## src/rtl/dbg_pkg.sv

```systemverilog
// dbg_pkg: seven-segment constants, hex-to-segment decoder and BCD digit count shared by the debug display
package dbg_pkg;
  localparam logic [6:0] SEG_BLANK = 7'h7F;
  localparam logic [6:0] SEG_DASH = 7'h3F;
  localparam int BCD_DIGITS = 5;
  function automatic logic [6:0] hex2seg(input logic [3:0] h);
    case (h)
      4'h0: return 7'h40;
      4'h1: return 7'h79;
      4'h2: return 7'h24;
      4'h3: return 7'h30;
      4'h4: return 7'h19;
      4'h5: return 7'h12;
      4'h6: return 7'h02;
      4'h7: return 7'h78;
      4'h8: return 7'h00;
      4'h9: return 7'h10;
      4'hA: return 7'h08;
      4'hB: return 7'h03;
      4'hC: return 7'h46;
      4'hD: return 7'h21;
      4'hE: return 7'h06;
      default: return 7'h0E;
    endcase
  endfunction
endpackage

```

## src/rtl/bin2bcd_seq.sv

```systemverilog
// bin2bcd_seq: sequential double-dabble, one load cycle then 16 shift/add-3 cycles; only built with DBG_SSD_BCD_EN
`ifdef DBG_SSD_BCD_EN
module bin2bcd_seq
  import dbg_pkg::*;
(
  input  logic                    clk,
  input  logic                    rst,
  input  logic                    start,
  input  logic [15:0]             bin,
  output logic [4*BCD_DIGITS-1:0] bcd,
  output logic                    busy
);
  logic [15:0] sh;
  logic [4*BCD_DIGITS-1:0] acc, adj;
  logic [4:0] cnt;
  // add 3 to every BCD digit of 5 or more ahead of the shift
  always_comb begin
    adj = acc;
    for (int i = 0; i < BCD_DIGITS; i++)
      adj[4*i +: 4] = acc[4*i +: 4] >= 4'd5 ? acc[4*i +: 4] + 4'd3 : acc[4*i +: 4];
  end
  // cnt 0 loads the operand, cnt 1..16 shift; the result is published on the edge busy falls
  always_ff @(posedge clk) begin
    if (rst) begin
      busy <= 1'b0;
      cnt <= '0;
      sh <= '0;
      acc <= '0;
      bcd <= '0;
    end else if (start) begin
      busy <= 1'b1;
      cnt <= '0;
    end else if (busy) begin
      cnt <= cnt + 5'd1;
      if (cnt == 5'd0) begin
        sh <= bin;
        acc <= '0;
      end else begin
        {acc, sh} <= {adj[4*BCD_DIGITS-2:0], sh, 1'b0};
        if (cnt == 5'd16) begin
          busy <= 1'b0;
          bcd <= {adj[4*BCD_DIGITS-2:0], sh[15]};
        end
      end
    end
  end
endmodule
`endif

```

## src/rtl/dbg_ssd_scanner.sv

```systemverilog
// dbg_ssd_scanner: per-frame channel snapshot scanned onto a multiplexed 7-seg display; decimal mode needs DBG_SSD_BCD_EN
module dbg_ssd_scanner
  import dbg_pkg::*;
#(
  parameter int NUM_DIGITS  = 4,
  parameter int DATA_W      = 32,
  parameter int NUM_CH      = 32,
  parameter int REFRESH_DIV = 100000,
  parameter int SEL_W       = $clog2(NUM_CH),
  parameter int PAGE_W      = (DATA_W / (4 * NUM_DIGITS)) > 1 ? $clog2(DATA_W / (4 * NUM_DIGITS)) : 1
) (
  input  logic                     clk,
  input  logic                     rst,
  input  logic [SEL_W-1:0]         sel,
  input  logic [PAGE_W-1:0]        page,
  input  logic                     dec_mode,
  input  logic [NUM_CH*DATA_W-1:0] ch_data,
  output logic [NUM_DIGITS-1:0]    annode,
  output logic [6:0]               cathod,
  output logic                     busy
);
  localparam int DIV_W = $clog2(REFRESH_DIV);
  localparam int DIG_W = NUM_DIGITS > 1 ? $clog2(NUM_DIGITS) : 1;
  localparam int NIBS = DATA_W / 4;
  logic [DIV_W-1:0] div;
  logic [DIG_W-1:0] dig;
  logic [DATA_W-1:0] snap, snap_nx, chan;
  logic [PAGE_W-1:0] page_q, page_nx;
  logic dec_q, dec_nx, tick, frame, ovf;
  logic [3:0] nib, bd;
  logic [6:0] seg;
  logic [4*BCD_DIGITS-1:0] bcd;
  // dig names the digit presented at the next tick, so a tick with dig 0 opens a frame
  assign tick = div == DIV_W'(REFRESH_DIV - 1);
  assign frame = tick && dig == '0;
  assign snap_nx = frame ? chan : snap;
  assign page_nx = frame ? page : page_q;
  assign ovf = |(bcd >> (4 * NUM_DIGITS));
`ifdef DBG_SSD_BCD_EN
  assign dec_nx = frame ? dec_mode : dec_q;
  bin2bcd_seq u_bcd (
    .clk  (clk),
    .rst  (rst),
    .start(frame),
    .bin  (snap[15:0]),
    .bcd  (bcd),
    .busy (busy)
  );
`else
  logic unused_dec;
  assign unused_dec = dec_mode ^ dec_q;
  assign dec_nx = 1'b0;
  assign bcd = '0;
  assign busy = 1'b0;
`endif
  // channel mux; selects past NUM_CH read as zero
  always_comb begin
    chan = '0;
    for (int k = 0; k < NUM_CH; k++)
      if (sel == SEL_W'(k)) chan = ch_data[k*DATA_W +: DATA_W];
  end
  // hex nibble and BCD digit for the digit about to be shown, using the values latched this tick
  always_comb begin
    nib = '0;
    bd = '0;
    for (int i = 0; i < NIBS; i++)
      if (int'(page_nx) * NUM_DIGITS + int'(dig) == i) nib = snap_nx[4*i +: 4];
    for (int i = 0; i < BCD_DIGITS; i++)
      if (int'(dig) == i) bd = bcd[4*i +: 4];
    seg = !dec_nx ? hex2seg(nib) : ovf && dig == DIG_W'(NUM_DIGITS - 1) ? SEG_DASH : hex2seg(bd);
  end
  // refresh divider, scan counter, frame snapshot and registered display outputs
  always_ff @(posedge clk) begin
    if (rst) begin
      div <= '0;
      dig <= '0;
      snap <= '0;
      page_q <= '0;
      dec_q <= 1'b0;
      annode <= '1;
      cathod <= SEG_BLANK;
    end else begin
      div <= tick ? '0 : div + 1'b1;
      if (tick) begin
        dig <= dig == DIG_W'(NUM_DIGITS - 1) ? '0 : dig + 1'b1;
        snap <= snap_nx;
        page_q <= page_nx;
        dec_q <= dec_nx;
        annode <= ~(NUM_DIGITS'(1) << dig);
        cathod <= seg;
      end
    end
  end
endmodule

```

## config.mk

```make
export PLATFORM = ihp-sg13g2
export DESIGN_NAME = dbg_ssd_scanner
export DESIGN_NICKNAME = d
export VERILOG_FILES = /design/src/rtl/dbg_pkg.sv /design/src/rtl/bin2bcd_seq.sv /design/src/rtl/dbg_ssd_scanner.sv
export SDC_FILE = /design/constraint.sdc
export NUM_CORES = 1
export LEC_CHECK = 0
export BUFFER_PORTS_ARGS = -buffer_cell sg13g2_buf_4
export CAP_MARGIN = 30
export CORE_AREA = 20 20 333 336
export CTS_CLUSTER_DIAMETER = 40
export DETAILED_ROUTE_END_ITERATION = 12
export DIE_AREA = 0 0 353 356
export GPL_TIMING_DRIVEN = 1
export PLACE_DENSITY = 0.41
export SYNTH_ARGS = -nofsm -noshare
export SYNTH_HDL_FRONTEND = slang
export SYNTH_SLANG_ARGS = --single-unit
```

## constraint.sdc

```tcl
create_clock -name clk -period 3.6 [get_ports clk]
set_clock_uncertainty 0.05 [all_clocks]
set_input_delay 0.36 -clock clk [delete_from_list [all_inputs] [get_ports clk]]
set_output_delay 0.36 -clock clk [all_outputs]
set_load 0.005 [all_outputs]
```

# Yosys cells after proc, flatten, opt, wreduce, memory -nomap -nowiden
# Memory sizes are Yosys's and may differ from the RTL's. A register that Yosys moved wholly into a read port is not among the register bits.
# Index checks and enable logic that the tools add are counted.
# classes
order_cmp	0
add_sub_neg	3
div_mod_pow	0
reduce_logical	5
muxes	43
mul	0
shifts	1
eq_ne	40
bitwise	1
# ops
cell	count
$mux 32	33
$eq 32x4->1 const B	3
$eq 5x5->1 const B	16
$eq 32x3->1 const B	2
$eq 5x4->1 const B	8
$eq 32x2->1 const B	1
$logic_not 32->1	1
$mux 4	8
$eq 5x3->1 const B	4
$add 17x1->17 const B	1
$eq 17x17->1 const B	1
$eq 5x2->1 const B	2
$eq 5x1->1 const B	1
$logic_not 5->1	1
$add 3x2->4	1
$eq 4x3->1 const B	1
$not 4->4	1
$shl 1x2->4 const A	1
$add 2x1->2 const B	1
$eq 2x2->1 const B	1
$logic_not 2->1	1
$mux 2	1
$reduce_or 2->1	1
$logic_and 1x1->1	1
$mux 1	1
# word_totals
out_inout_bits	12
rom_bits	112
latch_bits	0
ramBits	0
input_bits	1033
regBits	56
mem_count	1
# memory_table
name	depth	width	rd	rd_ports_with_merged_regs	wr	line	rtl
(no name shown)	16	7	1	1	0	dbg_pkg.sv:7	case (h)

# Longest topological paths before layout
# Gate-level depths: netlist of the first run.
# logic_depth
depth_word	42
mapped_depth	16
ltp_nobuf	10

# Worst setup path after synthesis of the first run
# Ideal clock, no wire load.
# synth_path
path_type	input -> register
from	input sel[4]
to	register cathod[1]
stages	13
path_slack_ns	1.514
setup_ns	0.125
n_path_buf	4
t_required_ns	3.425
t_arrival_ns	1.911
path_cell_list	buf_4 > buf_4 > and3_1 > buf_1 > and3_1 > nor4_1 > nand4_1 > or4_1 > a221oi_1 > buf_8 > mux2_1 > a221oi_1 > o21ai_1
# synth_via
elab_chain_len	42
elab_cells_between_ends	73
cone_classes	eq/ne: 31; mux: 41; reduce/logical: 1
# synth_rtl
element	line	rtl
start, declared	dbg_ssd_scanner.sv:14	input logic [SEL_W-1:0] sel,
$logic_not 5->1	dbg_ssd_scanner.sv:60	if (sel == SEL_W'(k)) chan = ch_data[k*DATA_W +: DATA_W];
$mux 32 (31 in series)	dbg_ssd_scanner.sv:60	
$mux 32 (*)	dbg_ssd_scanner.sv:60	
$mux 32 (*)	dbg_ssd_scanner.sv:36	assign snap_nx = frame ? chan : snap;
$mux 4 (7 in series)	dbg_ssd_scanner.sv:67	if (int'(page_nx) * NUM_DIGITS + int'(dig) == i) nib = snap_nx[4*i +: 4];
$mux 4 (*)	dbg_ssd_scanner.sv:67	
end, declared	dbg_ssd_scanner.sv:19	output logic [6:0] cathod,
# Every way passes the cells marked *; elsewhere a longest branch is shown, timed or not.
# A chain may end at the register's enable or synchronous reset.

# Worst setup path after layout of the first run
# layout_path
from	input sel[3]
to	register snap[21]
# layout_via
elab_chain_len	34
elab_cells_between_ends	65
cone_classes	eq/ne: 31; mux: 33; reduce/logical: 1
# layout_rtl
element	line	rtl
$logic_not 5->1	dbg_ssd_scanner.sv:60	
$mux 32 (31 in series)	dbg_ssd_scanner.sv:60	
$mux 32 (*)	dbg_ssd_scanner.sv:60	
$mux 32 (*)	dbg_ssd_scanner.sv:36	
end signal, assigned	dbg_ssd_scanner.sv:86	snap <= snap_nx;
end, declared	dbg_ssd_scanner.sv:27	logic [DATA_W-1:0] snap, snap_nx, chan;
# Marks and branches as above.

==> impl_table.tex, run 1 <==
\begin{tabular}{lr}
\hline
Metric & Value \\
\hline
\multicolumn{2}{l}{\textbf{Final layout}} \\
\quad Filler instances & $\sim$6600 \\
\quad Ant. Diodes & 0 \\
\quad Area of all placed cells without fillers & around 0.032 mm² \\
\quad Final layout net count & around 3500 \\
\quad Signed area change from the synthesized netlist to the final layout & 103\% \\
\quad Layout cell share with drive strength beyond 1 & around 44\% \\
\quad Final Util & around 33\% \\
\multicolumn{2}{l}{\textbf{Outcome}} \\
\quad Violated checks & max-fanout violations \\
\quad Status & complete, but fails checks \\
\multicolumn{2}{l}{\textbf{Power}} \\
\quad Share of power burned in registers & approximately 33\% \\
\quad Combinational cell fraction of total power & 34.4\% \\
\quad IR drop worst, VDD & between 1 and 1.5 mV \\
\quad Net switching power & roughly 0.62 mW \\
\quad Lkg Pwr & between 4000 and 5000 nW \\
\quad Power per cell area & 88.2 mW/mm² \\
\quad Clock group share of total power & 32.9\% \\
\quad Int Power & between 2 and 2.5 mW \\
\quad Switching share of power & 21.7\% \\
\multicolumn{2}{l}{\textbf{Worst setup path}} \\
\quad Setup slack on the worst flop-to-flop path & 0.91 ns \\
\quad Number of buffers and inverters on the critical path & 6 \\
\quad Cell repeated most along the worst path & sg13g2\_buf\_1 \\
\quad RR Startpoint & div[7] \\
\quad Endpoint kind of the worst setup timing path & flop \\
\quad Start point of the critical path & sel[3] \\
\quad Biggest cell delay along the critical path & between 0.5 and 0.6 ns \\
\quad Worst Path Max Fanout & 8 \\
\quad Logic depth of the worst register-to-register path & 11 \\
\quad Category of the most critical setup path & input pin to flop \\
\quad Sort of element at the start of the critical path & input pin \\
\quad Slowest library cell on the worst path & sg13g2\_nor4\_1 \\
\quad Required time of the critical path & 3.64 ns \\
\quad Delay-heaviest family, CP & simple AND/OR/NAND/NOR gates \\
\quad End point of the critical path & snap[21] \\
\quad Arrival @ worst endpoint & slightly above 3 ns \\
\quad Instance count on the critical path & 14 \\
\quad Crit-path cells & buf\_4 -> buf\_1 -> or2\_1 -> nor2\_1 -> buf\_1 -> buf\_1 -> buf\_1 -> a22oi\_1 -> nand4\_1 -> nor4\_1 -> buf\_1 -> nor2\_1 -> a21oi\_1 -> nor2\_1 \\
\quad Worst r2r dst & cathod[3] \\
\multicolumn{2}{l}{\textbf{Detailed routing}} \\
\quad Metal3 Routed Length & around 93000 µm \\
\quad Number of search-and-repair iterations in the first detailed-routing pass & 5 \\
\quad Number of antenna-violating nets in the routed design & 0 \\
\quad Routed wire length on Metal4 & 13500 µm \\
\quad DR vias & $\sim$18000 \\
\quad Vias per inst & roughly 7 \\
\quad DRC violations left & 0 \\
\quad Total routed wire length on the Metal2 layer & 73000 µm \\
\quad Number of DRC markers in iteration 0 & 1928 \\
\quad WL final & between 150000 and 200000 µm \\
\quad WL/cell & about 73 µm \\
\multicolumn{2}{l}{\textbf{Die}} \\
\quad I/O Pins & between 1000 and 1500 \\
\quad Area inside the core boundary & between 0.09 and 0.1 mm² \\
\quad Starting utilization of the core area & 16.5\% \\
\quad Total Die Area & approximately 0.13 mm² \\
\quad Die height & roughly 360 µm \\
\quad Floorplan row count & 82 \\
\quad DIE WIDTH & $\sim$350 µm \\
\quad Number of tapcells & 0 \\
\multicolumn{2}{l}{\textbf{STA}} \\
\quad Setup TNS & 0 ns \\
\quad Share of the cycle needed by the critical path after routing & roughly 84\% \\
\quad Max-slew headroom at the worst pin & 64.2\% \\
\quad Final critical path time including I/O delays and setup & $\sim$3.0 ns \\
\quad Max Clock Freq & 332 MHz \\
\quad Max-fanout violation count & 1 \\
\quad Setup-violating endpoint count in the final report & 0 \\
\quad Final Hold Fails & 0 \\
\quad Setup repair after global routing missed its margin & false \\
\quad Worst hold slack after final layout & $\sim$0.25 ns \\
\quad Slew at the pin with the worst max-slew slack & approximately 0.90 ns \\
\quad Slew Limit Fails & 0 \\
\quad Worst-case setup margin in the final layout & 0.592 ns \\
\multicolumn{2}{l}{\textbf{Placed design}} \\
\quad Worst Setup Slack post-DPL & between 0.3 and 0.4 ns \\
\quad DP Area & 0.0316 mm² \\
\quad Final weighted congestion in routability-driven placement & approximately 0.79 \\
\quad Post-DP HPWL & between 150000 and 200000 µm \\
\quad IO buf count & between 1000 and 1500 \\
\multicolumn{2}{l}{\textbf{GRT}} \\
\quad Metal4 Use GR & 1.98\% \\
\quad Congestion Overflow GR & 0 \\
\quad Global routing's busiest layer & Metal2 \\
\quad Global-route Metal2 utilization & $\sim$37\% \\
\quad Vias in the first global route & 18000 \\
\quad Overall routing resource usage & between 10\% and 20\% \\
\quad First-pass GRT wire length & between 200000 and 250000 µm \\
\quad Pin count of the biggest net entering global routing & 17 \\
\quad Metal3 track demand over resource & between 30\% and 40\% \\
\quad Initial antenna violation count & 0 \\
\multicolumn{2}{l}{\textbf{CTS}} \\
\quad \# Post-CTS Setup Buffers & 0 \\
\quad CTS Sinks & 63 \\
\quad CTS tree & done \\
\quad Post-cts gate resize count & 0 \\
\quad Clock latency at the later pin of the worst-skew pair & 0.22 ns \\
\quad Hold buffers post-CTS & 0 \\
\quad Clock-pin slew on the worst setup and hold paths & around 0.020 ns \\
\quad Cts bufs inserted & 17 \\
\quad CTS H-tree lvls & 4 \\
\quad CTS Buffer Depth & 2 \\
\quad Clock root cell & sg13g2\_buf\_16 \\
\multicolumn{2}{l}{\textbf{Yosys}} \\
\quad Top-area cell type share of the netlist area & approximately 32\% \\
\quad Cell with the most instances after synthesis & sg13g2\_a22oi\_1 \\
\quad Top cells by instance count after synthesis & sg13g2\_a22oi\_1 (475), sg13g2\_nand4\_1 (117), sg13g2\_nor2\_1 (117) \\
\quad Yosys Chip Area & $\sim$0.016 mm² \\
\quad Cell area after synthesis & 0.0160 mm² \\
\quad Register bit total from synthesis & between 60 and 70 \\
\quad Gate count of the mapped netlist & around 1300 \\
\quad Average cell area after synthesis & about 12 µm² \\
\quad Top cell type by total area after synthesis & sg13g2\_a22oi\_1 \\
\quad Cell variety after synth & a little over 40 \\
\quad Post-synthesis sequential area ratio & 19.3\% \\
\quad Post-synth top flop & sg13g2\_dfrbpq\_1 \\
\quad Dominant cells by area after synthesis & sg13g2\_a22oi\_1 (32\%), sg13g2\_dfrbpq\_1 (19\%), sg13g2\_nand4\_1 (8.0\%), sg13g2\_nor2\_1 (5.3\%), sg13g2\_buf\_1 (4.5\%) \\
\quad Synthesis warning total & 1 \\
\multicolumn{2}{l}{\textbf{Hold path}} \\
\quad Class of the tightest hold or removal check & input pin to flop \\
\multicolumn{2}{l}{\textbf{Job}} \\
\quad Number of violations of the max-capacitance limit & 0 \\
\hline
\end{tabular}
-- stage by stage --
step                power [mW]  std cells
finish                    2.86       2478
global route              2.94       2478
CTS                       2.85       2478
detailed placement        1.90       2460
global placement          1.89       2460
floorplan                 1.13       1378
-- registers in the layout, indices dropped and copies added (netlist names) --
signal / flops
dig: 2
div: 17
cathod: 7
snap: 32
page_q: 1
annode: 4
-- cells by family after synthesis --
family,Yosys count,synth area share (%)
and+or+nand+nor,464,28.1
buffers and inverters,188,9.99
other,2,0.0908
DFF,63,19.3
muxes,33,4.00
xor gates and xnor gates,19,1.73
AOI/OAI and AO/OA,547,36.7
-- power groups by stage --
| stage | clock network, mW | logic [mW] | registers [mW] |
|---|---|---|---|
| global route | 0.985 | 1.02 | 0.935 |
| finish | 0.939 | 0.982 | 0.936 |
| CTS | 0.953 | 0.963 | 0.936 |
| floorplan | 0 | 0.186 | 0.942 |
| global placement | 0 | 0.947 | 0.943 |
| detailed placement | 0 | 0.960 | 0.943 |
-- worst min-delay path by stage --
stage / startpoint / to / slack [ns] / depth (start not counted)
floorplan: div[0] / div[0] / 0.23 / 1
global placement: snap[31] / snap[31] / 0.25 / 2
detailed placement: snap[22] / snap[22] / 0.25 / 2
CTS: rst / div[0] / 0.24 / 2
global route: rst / div[3] / 0.22 / 2
finish: rst / div[0] / 0.25 / 2
-- final cells by class --
class	instances	area, µm²	share of cell area (%)
Timing Repair Buffer	1238	16600	51.2
Multi-Input combinational cell	1063	11300	34.9
Sequential cell	63	3090	9.52
Clock buffer	17	771	2.38
Tie cell	64	464	1.43
Inverter	32	191	0.588
Clock inverter	1	5.44	0.0168
-- cell usage in the layout (no fill, tap or decap), types with 14 or more instances in the layout --
| cell type | netlist | final |
|---|---|---|
| sg13g2_buf_4 | 23 | 1043 |
| sg13g2_a22oi_1 | 475 | 475 |
| sg13g2_buf_1 | 98 | 176 |
| sg13g2_nand4_1 | 117 | 117 |
| sg13g2_nor2_1 | 117 | 117 |
| sg13g2_dfrbpq_1 | 63 | 63 |
| sg13g2_tiehi | 1 | 63 |
| sg13g2_nor3_1 | 36 | 36 |
| sg13g2_nand2_1 | 35 | 35 |
| sg13g2_a21oi_1 | 34 | 34 |
| sg13g2_nor4_1 | 33 | 33 |
| sg13g2_mux2_1 | 31 | 31 |
| sg13g2_inv_1 | 29 | 30 |
| sg13g2_o21ai_1 | 26 | 26 |
| sg13g2_nand3_1 | 23 | 23 |
| sg13g2_buf_2 | 32 | 19 |
| sg13g2_and4_1 | 18 | 18 |
| sg13g2_buf_16 | 0 | 17 |
| sg13g2_and2_1 | 14 | 14 |
-- per-layer routing --
layer   part of all wire, %  vias up
Metal1                    -     7640
Metal3                   51     1131
Metal4                  7.4       83
Metal5                  1.1        -
Metal2                   40     8937
Power figures use the tool's default switching activity.
==> run 2, diff against run 1 <==
--- a/config.mk
+++ b/config.mk
@@ -7,10 +7,10 @@
 export LEC_CHECK = 0
 export BUFFER_PORTS_ARGS = -buffer_cell sg13g2_buf_4
 export CAP_MARGIN = 30
-export CORE_AREA = 20 20 333 336
+export CORE_AREA = 20 20 340 343
 export CTS_CLUSTER_DIAMETER = 40
 export DETAILED_ROUTE_END_ITERATION = 12
-export DIE_AREA = 0 0 353 356
+export DIE_AREA = 0 0 360 363
 export GPL_TIMING_DRIVEN = 1
 export PLACE_DENSITY = 0.41
 export SYNTH_ARGS = -nofsm -noshare
==> constraint.sdc (replaced) <==
create_clock -name clk -period 2.5 [get_ports clk]
set_clock_uncertainty 0.05 [all_clocks]
set_input_delay 0.25 -clock clk [delete_from_list [all_inputs] [get_ports clk]]
set_output_delay 0.25 -clock clk [all_outputs]
set_load 0.005 [all_outputs]
==> impl_table.tex, run 2 (synthesis gave the netlist of run 1 again) <==
\begin{tabular}{lr}
\hline
Metric & Value \\
\hline
\multicolumn{2}{l}{\textbf{Hold path}} \\
\quad Class of the tightest hold or removal check & input pin to flop \\
\quad Min-Delay Path Depth & 2 (unchanged) \\
\quad Beginning of the worst hold path & rst \\
\quad Endpoint of the worst hold path & page\_q \\
\multicolumn{2}{l}{\textbf{Detailed routing}} \\
\quad Number of DRC markers in iteration 0 & 2244 (+16\%) \\
\quad DR vias & 18400 (+3.7\%) \\
\quad DRC violations left & 0 (unchanged) \\
\quad Number of search-and-repair iterations in the first detailed-routing pass & 7 (+2) \\
\quad WL final & 181000 µm (about the same) \\
\quad WL/cell & 70.0 µm (-4.3\%) \\
\quad Number of antenna-violating nets in the routed design & 0 (unchanged) \\
\quad Vias per inst & 7.13 (-0.71\%) \\
\multicolumn{2}{l}{\textbf{Die}} \\
\quad Area inside the core boundary & 0.102 mm² (+4.8\%) \\
\quad Starting utilization of the core area & 15.8\% (-0.76 points) \\
\quad Floorplan row count & 84 (+2.4\%) \\
\quad I/O Pins & 1045 (unchanged) \\
\quad Total Die Area & 0.131 mm² (+4.0\%) \\
\quad Number of tapcells & 0 (unchanged) \\
\quad DIE WIDTH & 360 µm (+2.0\%) \\
\quad Die height & 363 µm (+2.0\%) \\
\multicolumn{2}{l}{\textbf{Final layout}} \\
\quad Most frequent standard cell in the layout excluding fill and tap cells & sg13g2\_buf\_4 \\
\quad Signed area change from the synthesized netlist to the final layout & 109\% \\
\quad Filler instances & 6971 (+5.6\%) \\
\quad Final layout net count & 3621 (+3.1\%) \\
\quad Largest registers in the final layout & snap: 32 flops, div: 17 flops, cathod: 7 flops \\
\quad Layout cell share with drive strength beyond 1 & 45.0\% (+0.84 points) \\
\quad Leading cell types in the layout, fill and taps excluded & sg13g2\_buf\_4 (1053), sg13g2\_a22oi\_1 (475), sg13g2\_buf\_1 (217) \\
\quad Register bank with the most flops & snap \\
\quad Final Util & 33.0\% (-0.47 points) \\
\quad Ant. Diodes & 0 (unchanged) \\
\quad Largest register FFs & 32 (unchanged) \\
\quad Number of standard cells in the layout, taps in and fillers out & 2587 (+4.4\%) \\
\multicolumn{2}{l}{\textbf{Worst setup path}} \\
\quad Arrival @ worst endpoint & 2.45 ns (-0.60 ns) \\
\quad Sort of element at the start of the critical path & input pin \\
\quad Required time of the critical path & 2.54 ns (-1.10 ns) \\
\quad RR Startpoint & div[7] \\
\quad Worst r2r dst & cathod[0] \\
\quad Logic depth of the worst register-to-register path & 12 (+1) \\
\quad Worst Path Max Fanout & 8 (unchanged) \\
\quad Setup slack on the worst flop-to-flop path & 0.17 ns (-0.74 ns) \\
\quad Endpoint kind of the worst setup timing path & flop \\
\quad Delay-heaviest family, CP & buffers and inverters \\
\quad Biggest cell delay along the critical path & 0.35 ns (-0.17 ns) \\
\quad Slowest library cell on the worst path & sg13g2\_nand4\_1 \\
\quad Start point of the critical path & sel[2] \\
\quad Category of the most critical setup path & input pin to flop \\
\quad Crit-path cells & buf\_4 -> or2\_1 -> buf\_1 -> nor2\_1 -> buf\_2 -> buf\_4 -> buf\_2 -> buf\_1 -> a22oi\_1 -> nand4\_1 -> nor4\_2 -> buf\_2 -> nor2\_1 -> a21oi\_1 -> nor2\_1 \\
\quad Number of buffers and inverters on the critical path & 7 (+1) \\
\multicolumn{2}{l}{\textbf{STA}} \\
\quad Worst hold slack after final layout & 0.173 ns (-0.0804 ns) \\
\quad Final critical path time including I/O delays and setup & about 2.4 ns \\
\quad Setup repair after global routing missed its margin & false \\
\quad Share of the cycle needed by the critical path after routing & approximately 96\% \\
\quad Max-slew headroom at the worst pin & 71.4\% (+7.2 points) \\
\quad Max-fanout violation count & 1 (unchanged) \\
\quad Slew Limit Fails & 0 (unchanged) \\
\quad Setup-violating endpoint count in the final report & 0 (unchanged) \\
\quad Final Hold Fails & 0 (unchanged) \\
\quad Slew at the pin with the worst max-slew slack & 0.716 ns (-0.181 ns) \\
\quad Max Clock Freq & around 420 MHz \\
\multicolumn{2}{l}{\textbf{CTS}} \\
\quad CTS Buffer Depth & 2 (unchanged) \\
\quad CTS Sinks & 63 (unchanged) \\
\quad CTS H-tree lvls & 4 (unchanged) \\
\quad Clock-pin slew on the worst setup and hold paths & 0.02 ns (about the same) \\
\quad Hold buffers post-CTS & 0 (unchanged) \\
\quad Cts bufs inserted & 17 (unchanged) \\
\quad Clock latency at the later pin of the worst-skew pair & 0.22 ns (about the same) \\
\quad Clock root cell & sg13g2\_buf\_16 \\
\quad CTS tree & done \\
\multicolumn{2}{l}{\textbf{GRT}} \\
\quad Metal4 Use GR & 1.41\% (-0.57 points) \\
\quad First-pass GRT wire length & 225000 µm (-0.49\%) \\
\quad Metal3 track demand over resource & 32.3\% (-1.0 points) \\
\quad Initial antenna violation count & 0 (unchanged) \\
\quad Overall routing resource usage & 17.4\% (-0.80 points) \\
\quad Global routing's busiest layer & Metal2 \\
\quad Vias in the first global route & 18400 (+2.5\%) \\
\quad Congestion Overflow GR & 0 (unchanged) \\
\quad Pin count of the biggest net entering global routing & 17 (unchanged) \\
\quad Global-route Metal2 utilization & 35.3\% (-2.0 points) \\
\multicolumn{2}{l}{\textbf{Power}} \\
\quad Power per cell area & 124 mW/mm² (+41\%) \\
\quad Lkg Pwr & 4510 nW (+5.3\%) \\
\quad Total Power & 4.16 mW (+46\%) \\
\quad IR drop worst, VDD & 3.83 mV (+220\%) \\
\multicolumn{2}{l}{\textbf{Placed design}} \\
\quad Placed Cells & 2568 (+4.4\%) \\
\quad Post-DP HPWL & 164000 µm (about the same) \\
\quad IO buf count & 1042 (unchanged) \\
\quad Final weighted congestion in routability-driven placement & 0.764 (-3.5\%) \\
\multicolumn{2}{l}{\textbf{Job}} \\
\quad Number of violations of the max-capacitance limit & 0 (unchanged) \\
\multicolumn{2}{l}{\textbf{Outcome}} \\
\quad Violated checks & max-fanout violations \\
\quad Status & complete, but fails checks \\
\hline
\end{tabular}
## run 2: cell types whose count changed in the layout (fill, tap and decap cells not counted)
| cell | before | now |
|---|---|---|
| sg13g2_nor4_2 | 1 | 3 |
| sg13g2_buf_1 | 176 | 217 |
| sg13g2_buf_2 | 19 | 71 |
| sg13g2_buf_8 | 0 | 6 |
| sg13g2_nor4_1 | 33 | 31 |
| sg13g2_buf_4 | 1043 | 1053 |
## run 2: worst max-delay path by stage
stage	cells past startpoint	to	slack, ns
2_1_floorplan	13	cathod[1]	0.52
3_3_place_gp	15	snap[15]	-0.24
3_5_place_dp	15	snap[15]	-0.22
4_1_cts	15	snap[15]	0.02
5_1_grt	15	cathod[3]	0.001
6_report	15	snap[15]	0.09
## run 2: stage by stage
step | cell area, µm² | worst slack (ns) | TNS [ns]
2_1_floorplan | 16400 | 0.524 | 0
3_3_place_gp | 32700 | -0.243 | -0.889
3_5_place_dp | 32700 | -0.220 | -0.950
4_1_cts | 33500 | 0.0199 | 0
5_1_grt | 33500 | 0.00145 | 0
6_report | 33500 | 0.0924 | 0
## run 2: power breakdown
group	internal (mW)	total, mW	switching, mW
Clock	0.979	1.35	0.371
Sequential	1.35	1.35	0.00258
Combinational	0.916	1.46	0.542
Total	3.24	4.16	0.916
## run 2: timing repair
action                                  4_1_cts  5_1_grt
gates resized for setup                       0        2
endpoints found under the setup margin        0        6
setup buffers                                 0        1
## run 2: layer usage
| metal | up-vias | wire [µm] | share of wire, % |
|---|---|---|---|
| Metal2 | 9318 | 70800 | 39 |
| Metal1 | 7862 | - | - |
| Metal4 | 63 | 13500 | 7.5 |
| Metal3 | 1198 | 94400 | 52 |
| Metal5 | - | 2500 | 1.4 |
## run 2: worst register-to-register path: cells and delay by family (launching register included)
kind	cells	stage delay (ns)
simple gates	6	1.23
compound gates	3	0.32
buf+inv	3	0.40
flops	1	0.20
## run 2: layout make-up
type | count | area [µm²] | share of cell area [%]
Inverter | 32 | 191 | 0.569
Clock buffer | 17 | 771 | 2.30
Clock inverter | 1 | 5.44 | 0.0163
Multi-Input combinational cell | 1063 | 11300 | 33.8
Sequential cell | 63 | 3090 | 9.22
Timing Repair Buffer | 1347 | 17600 | 52.7
Tie cell | 64 | 464 | 1.39
